===== config.mk =====
export PLATFORM = asap7
export DESIGN_NAME = seq_generator
export DESIGN_NICKNAME = d
export VERILOG_FILES = /design/src/rtl/seq_generator.sv
export SDC_FILE = /design/constraint.sdc
export NUM_CORES = 1
export LEC_CHECK = 0
export BUFFER_PORTS_ARGS = -buffer_cell BUFx2_ASAP7_75t_R
export CORE_MARGIN = 1.2
export CORE_UTILIZATION = 59
export CORNER = BC
export CTS_CLUSTER_DIAMETER = 15
export DETAILED_ROUTE_END_ITERATION = 6
export PLACE_DENSITY = 0.95
export SETUP_SLACK_MARGIN = 5.0
export SYNTH_ARGS = -nofsm -noshare
export SYNTH_HDL_FRONTEND = slang
export SYNTH_SLANG_ARGS = --single-unit
export TNS_END_PERCENT = 10

===== constraint.sdc =====
# times in ps, capacitances in fF
create_clock -name clk -period 448 [get_ports clk]
set_input_delay 22.4 -clock clk [delete_from_list [all_inputs] [get_ports clk]]
set_output_delay 22.4 -clock clk [all_outputs]
set_load 1 [all_outputs]

===== src/rtl/seq_generator.sv =====
// seq_generator: serial pattern transmitter.
//
// Loads a pattern word and shifts its low `len` bits out MSB-first on `x`,
// repeating the frame `reps` times (reps=0 repeats until `stop`). Frames run
// back-to-back. After the last bit of a finite job there is one DONE cycle.
//
// Ports:
//   clk         rising-edge clock
//   reset       asynchronous, active-low reset
//   start       job request, sampled only in IDLE
//   stop        synchronous abort, honoured only in SHIFT
//   pattern     bits to send; bit len-1 goes first
//   len         frame length in bits, legal 1..WIDTH
//   reps        frame count, 0 = continuous
//   x           registered serial data (IDLE_BIT when valid=0)
//   valid       x carries pattern data this cycle
//   frame_start pulse with the first bit of every frame
//   busy        job in progress (SHIFT or DONE)
//   done        pulse in the cycle after the final bit of a completed job
//   err         pulse in the cycle after a start with an illegal len
//   dbg_state   current FSM state (0=IDLE, 1=SHIFT, 2=DONE)
//
// Handshake: start is a level sampled on a rising edge while in IDLE; the
// first bit appears in the very next cycle. start while busy is dropped, not
// queued. done and err are single-cycle pulses; no acknowledgement is needed.
module seq_generator #(
  parameter int   WIDTH    = 8,
  parameter int   LEN_W    = 4,
  parameter int   REP_W    = 8,
  parameter logic IDLE_BIT = 1'b0
) (
  input  logic             clk,
  input  logic             reset,
  input  logic             start,
  input  logic             stop,
  input  logic [WIDTH-1:0] pattern,
  input  logic [LEN_W-1:0] len,
  input  logic [REP_W-1:0] reps,
  output logic             x,
  output logic             valid,
  output logic             frame_start,
  output logic             busy,
  output logic             done,
  output logic             err,
  output logic [1:0]       dbg_state
);

  typedef enum logic [1:0] {
    S_IDLE  = 2'd0,
    S_SHIFT = 2'd1,
    S_DONE  = 2'd2
  } state_e;

  localparam logic [LEN_W-1:0] MAX_LEN = LEN_W'(WIDTH);

  state_e           state_q, state_d;
  logic [LEN_W-1:0] bit_idx_q, bit_idx_d;
  logic [REP_W-1:0] rep_left_q, rep_left_d;
  logic [WIDTH-1:0] pat_q, pat_d;
  logic [LEN_W-1:0] len_q, len_d;
  logic             x_q, x_d;
  logic             valid_q, valid_d;
  logic             fs_q, fs_d;
  logic             busy_q, busy_d;
  logic             done_q, done_d;
  logic             err_q, err_d;

  // Next output bit is picked by shifting the selected word right by the
  // selected position, which avoids an index wider than the vector needs.
  logic [WIDTH-1:0] sel_pat;
  logic [LEN_W-1:0] sel_idx;
  logic [WIDTH-1:0] shifted;
  logic             len_ok;
  logic             last_bit;

  assign len_ok   = (len != '0) && (len <= MAX_LEN);
  assign last_bit = (bit_idx_q == len_q - LEN_W'(1));

  always_comb begin
    state_d    = state_q;
    bit_idx_d  = bit_idx_q;
    rep_left_d = rep_left_q;
    pat_d      = pat_q;
    len_d      = len_q;
    x_d        = IDLE_BIT;
    valid_d    = 1'b0;
    fs_d       = 1'b0;
    busy_d     = 1'b0;
    done_d     = 1'b0;
    err_d      = 1'b0;
    sel_pat    = pat_q;
    sel_idx    = '0;

    unique case (state_q)
      S_IDLE: begin
        if (start) begin
          if (len_ok) begin
            pat_d      = pattern;
            len_d      = len;
            rep_left_d = reps;
            bit_idx_d  = '0;
            state_d    = S_SHIFT;
            valid_d    = 1'b1;
            fs_d       = 1'b1;
            busy_d     = 1'b1;
            sel_pat    = pattern;
            sel_idx    = len - LEN_W'(1);
          end else begin
            err_d = 1'b1;
          end
        end
      end

      S_SHIFT: begin
        // stop beats both the frame wrap and the move to DONE.
        if (stop) begin
          state_d = S_IDLE;
        end else if (last_bit) begin
          // rep_left of 0 marks a continuous job and is never decremented.
          if (rep_left_q == '0 || rep_left_q > REP_W'(1)) begin
            if (rep_left_q != '0) rep_left_d = rep_left_q - REP_W'(1);
            bit_idx_d = '0;
            valid_d   = 1'b1;
            fs_d      = 1'b1;
            busy_d    = 1'b1;
            sel_idx   = len_q - LEN_W'(1);
          end else begin
            state_d = S_DONE;
            done_d  = 1'b1;
            busy_d  = 1'b1;
          end
        end else begin
          bit_idx_d = bit_idx_q + LEN_W'(1);
          valid_d   = 1'b1;
          busy_d    = 1'b1;
          sel_idx   = len_q - bit_idx_q - LEN_W'(2);
        end
      end

      S_DONE: begin
        state_d = S_IDLE;
      end

      default: begin
        state_d = S_IDLE;
      end
    endcase

    shifted = sel_pat >> sel_idx;
    if (valid_d) x_d = shifted[0];
  end

  always_ff @(posedge clk or negedge reset) begin
    if (!reset) begin
      state_q    <= S_IDLE;
      bit_idx_q  <= '0;
      rep_left_q <= '0;
      pat_q      <= '0;
      len_q      <= '0;
      x_q        <= IDLE_BIT;
      valid_q    <= 1'b0;
      fs_q       <= 1'b0;
      busy_q     <= 1'b0;
      done_q     <= 1'b0;
      err_q      <= 1'b0;
    end else begin
      state_q    <= state_d;
      bit_idx_q  <= bit_idx_d;
      rep_left_q <= rep_left_d;
      pat_q      <= pat_d;
      len_q      <= len_d;
      x_q        <= x_d;
      valid_q    <= valid_d;
      fs_q       <= fs_d;
      busy_q     <= busy_d;
      done_q     <= done_d;
      err_q      <= err_d;
    end
  end

  assign x           = x_q;
  assign valid       = valid_q;
  assign frame_start = fs_q;
  assign busy        = busy_q;
  assign done        = done_q;
  assign err         = err_q;
  assign dbg_state   = state_q;

endmodule


==> results.tsv <==
stage	metric	value	unit
final_layout	syn2layout_area_growth	19.2	%
critical_path	cp_data_required_time	471	ps
floorplan	die_w	9.55	um
grt	grt_max_degree	33	
sta	skew	3.00	ps
floorplan	dieArea	91.2	sq um
synthesis	syn_inst	218	
placement	portBuffers	31	
detailed_routing	drc_errors	0	
critical_path	path_class	reg2reg	
clock_network	hold_buffers	9	
critical_path	critical_path_arrival	294	ps
detailed_routing	drt_iter0_drc	35	
placement	gp_congestion	0.514	
synthesis	synth_area_leader_cell	DFFASRHQNx1	
power_and_ir_drop	p_leak	0.0175	uW
clock_network	cts_tree	built	
critical_path	cp-end-kind	register	
sta	whs	-1.15	ps
detailed_routing	route.m3.wl	252	um
synthesis	ys_top_cells_by_area	DFFASRHQNx1 (40%), AO21x1 (6.1%), AND2x2 (4.6%)	
clock_network	cts_setup_buffers	0	
sta	hold_viol_final	7	
grt	grt_pass1_vias	2098	
sta	fin_crit	271	ps
detailed_routing	drtPass1Iterations	2	
final_layout	final_util	0.753	
grt	grt_util_all_layers	0.0777	
sta	setup_violations	0	
sta	final_max_slew_viol_count	0	
sta	relSlewSlack	0.680	
critical_path	reg2reg_depth	8	
power_and_ir_drop	p_seq_frac	0.377	
floorplan	start_util	0.632	
clock_network	clk_latency	37	ps
detailed_routing	dr_wl_m4	77	um
sta	tightestPinTransition	102	ps
grt	grt_pass1_wl	905	um
synthesis	yosys_most_used_dff	DFFASRHQNx1	
clock_network	htreeDepth	2	
clock_network	cts_sinks	32	
synthesis	yosys-top-cells-count	DFFASRHQNx1 (32), INVx1 (27), AO21x1 (21), AND2x2 (16), NAND2x1 (14)	
synthesis	synth_top_area_frac	0.402	
final_layout	multi_input_area	16.1	sq um
final_layout	drive_gt1_frac	0.354	
clock_network	clk_pin_slew	22	ps
synthesis	synth_cell_types	34	
sta	min_period_over_period	0.605	
sta	maxClockFrequency	3690	MHz
power_and_ir_drop	p_int	275	uW
clock_network	cts_buffers	5	
detailed_routing	wl_per_cell	1.61	um
floorplan	io_pins	32	
detailed_routing	finalWirelength	549	um
power_and_ir_drop	ir_drop	2.86	mV
min_path	hold_class	in2async	
final_layout	stdcell_count	341	
detailed_routing	routed_via_density	6.67	
run_status	status	finished, violations left	
final_layout	fillCellCount	238	
floorplan	die_height	9.55	um
critical_path	startpoint_type	register	
flow_run	drv_cap	0	
sta	rsz0062_at_grt	no	
synthesis	ys_ff_latch	32	
placement	pre_cts_ws	183	ps
power_and_ir_drop	p_sw_frac	0.388	
grt	grt.overflow.total	0	
synthesis	yosysMostFrequentCell	DFFASRHQNx1	
detailed_routing	wl_m2	193	um
detailed_routing	postRouteAntennaNets	0	
floorplan	rows	25	
final_layout	finalNetCount	315	
detailed_routing	vias	2273	
clock_network	clockBufferDepth	2	
placement	place_hpwl	427	um
synthesis	async_flop_share	1.00	
floorplan	coreArea	47.7	sq um
clock_network	cts-root-buf	BUFx2	
power_and_ir_drop	p_clk_frac	0.145	
synthesis	postSynthAreaPerCell	0.138	sq um
synthesis	syn_area	30.2	sq um
placement	dpl.cell_count	323	
synthesis	synth-warning-count	1	
power_and_ir_drop	p_per_area	12500	mW/mm^2
run_status	failed_checks	hold timing	
clock_network	cts_resized	0	
final_layout	antennaDiodeCount	0	
synthesis	yosysSeqAreaShare	0.402	
power_and_ir_drop	power.switching	175	uW
final_layout	ff_latch_area	12.1	sq um
sta	setup_ws	177	ps
critical_path	cp_max_fo	10	
sta	tns	0	ps
power_and_ir_drop	comb_power_share	0.478	
-- power by group through the flow --
stage               clock network [uW]  logic [uW]  registers (uW)
global route                      68.5         224             172
finish                            65.4         215             170
global placement                     0         208             171
detailed placement                   0         211             172
CTS                               65.5         214             169
floorplan                            0         199             162
-- stage by stage --
step           total power, uW  area [sq um]
2_1_floorplan              361          31.5
3_3_place_gp               379          34.5
3_5_place_dp               383          34.5
4_1_cts                    448          35.9
5_1_grt                    464          36.0
6_report                   450          36.0
-- cell usage in the layout, fill, tap and decap left out, types with 3 or more instances in the layout --
master and instances:
BUFx2 48, DFFASRHQNx1 32, TIEHIx1 32, INVx1 27, AO21x1 21, AND2x2 16, NAND2x1 14, AND3x1 13
OA21x2 12, OAI21x1 9, XNOR2x2 7, AOI21x1 7, NOR2x1 6, OA211x2 6, AO22x1 6, OR3x1 5
AND4x1 4, OR2x2 4, XOR2x2 3, AND5x1 3, AO32x1 3
-- layout make-up --
cell class | instances | share of cell area
clock buffer | 8 | 0.0191
inverter | 27 | 0.0328
multi-input combinational | 151 | 0.448
sequential | 32 | 0.337
tap | 50 | 0.0406
tie | 32 | 0.0389
timing repair buffer | 41 | 0.0831
-- sequential cells by signal, summed over array words and instances, names as in the netlist --
signal / flops
done: 1
valid: 1
err: 1
busy: 1
bit_idx_q: 4
rep_left_q: 8
len_q: 4
dbg_state: 2
pat_q: 8
x: 1
frame_start: 1
-- cells by family after synthesis --
logic type                 share of synthesized area
buffers and inverters                         0.0623
adders and majority gates                    0.00677
and+or+nand+nor                                0.210
other                                        0.00145
AOI/OAI and AO/OA                              0.258
DFF                                            0.402
xor gates and xnor gates                      0.0590
-- final timing paths --
| check | startpoint | end | slack, ps |
|---|---|---|---|
| worst max-delay path | bit_idx_q[0]$_DFFE_PN0P_ | x$_DFF_PN0_ | 177 |
| worst min-delay path | reset | pat_q[7]$_DFF_PN0_ | -1 |
| worst max register to register | bit_idx_q[0]$_DFFE_PN0P_ | x$_DFF_PN0_ | 177 |
| worst min register to register | pat_q[5]$_DFF_PN0_ | pat_q[5]$_DFF_PN0_ | 47 |
| max in group asynchronous | reset | rep_left_q[3]$_DFFE_PN0P_ | 425 |
| min in group clk | stop | dbg_state[1]$_DFFE_PN0P_ | 4 |
-- worst max-delay path, cell delays in order (launching register included) --
cell         delay [ps]
DFFASRHQNx1          69
INVx1                24
AND4x1               27
OA31x2               27
AND5x1               29
AO221x2              21
OR2x2                17
OA33x2               18
AND4x2               24
-- metal layers --
metal,share of wire,track usage,vias up
M1,-,-,866
M2,0.35,0.178,1224
M3,0.46,0.144,156
M4,0.14,0.0315,27
M5,0.046,0.0280,0
M6,0,0,0
M7,0,0,-
No activity file was read; power rests on OpenSTA's default activity.
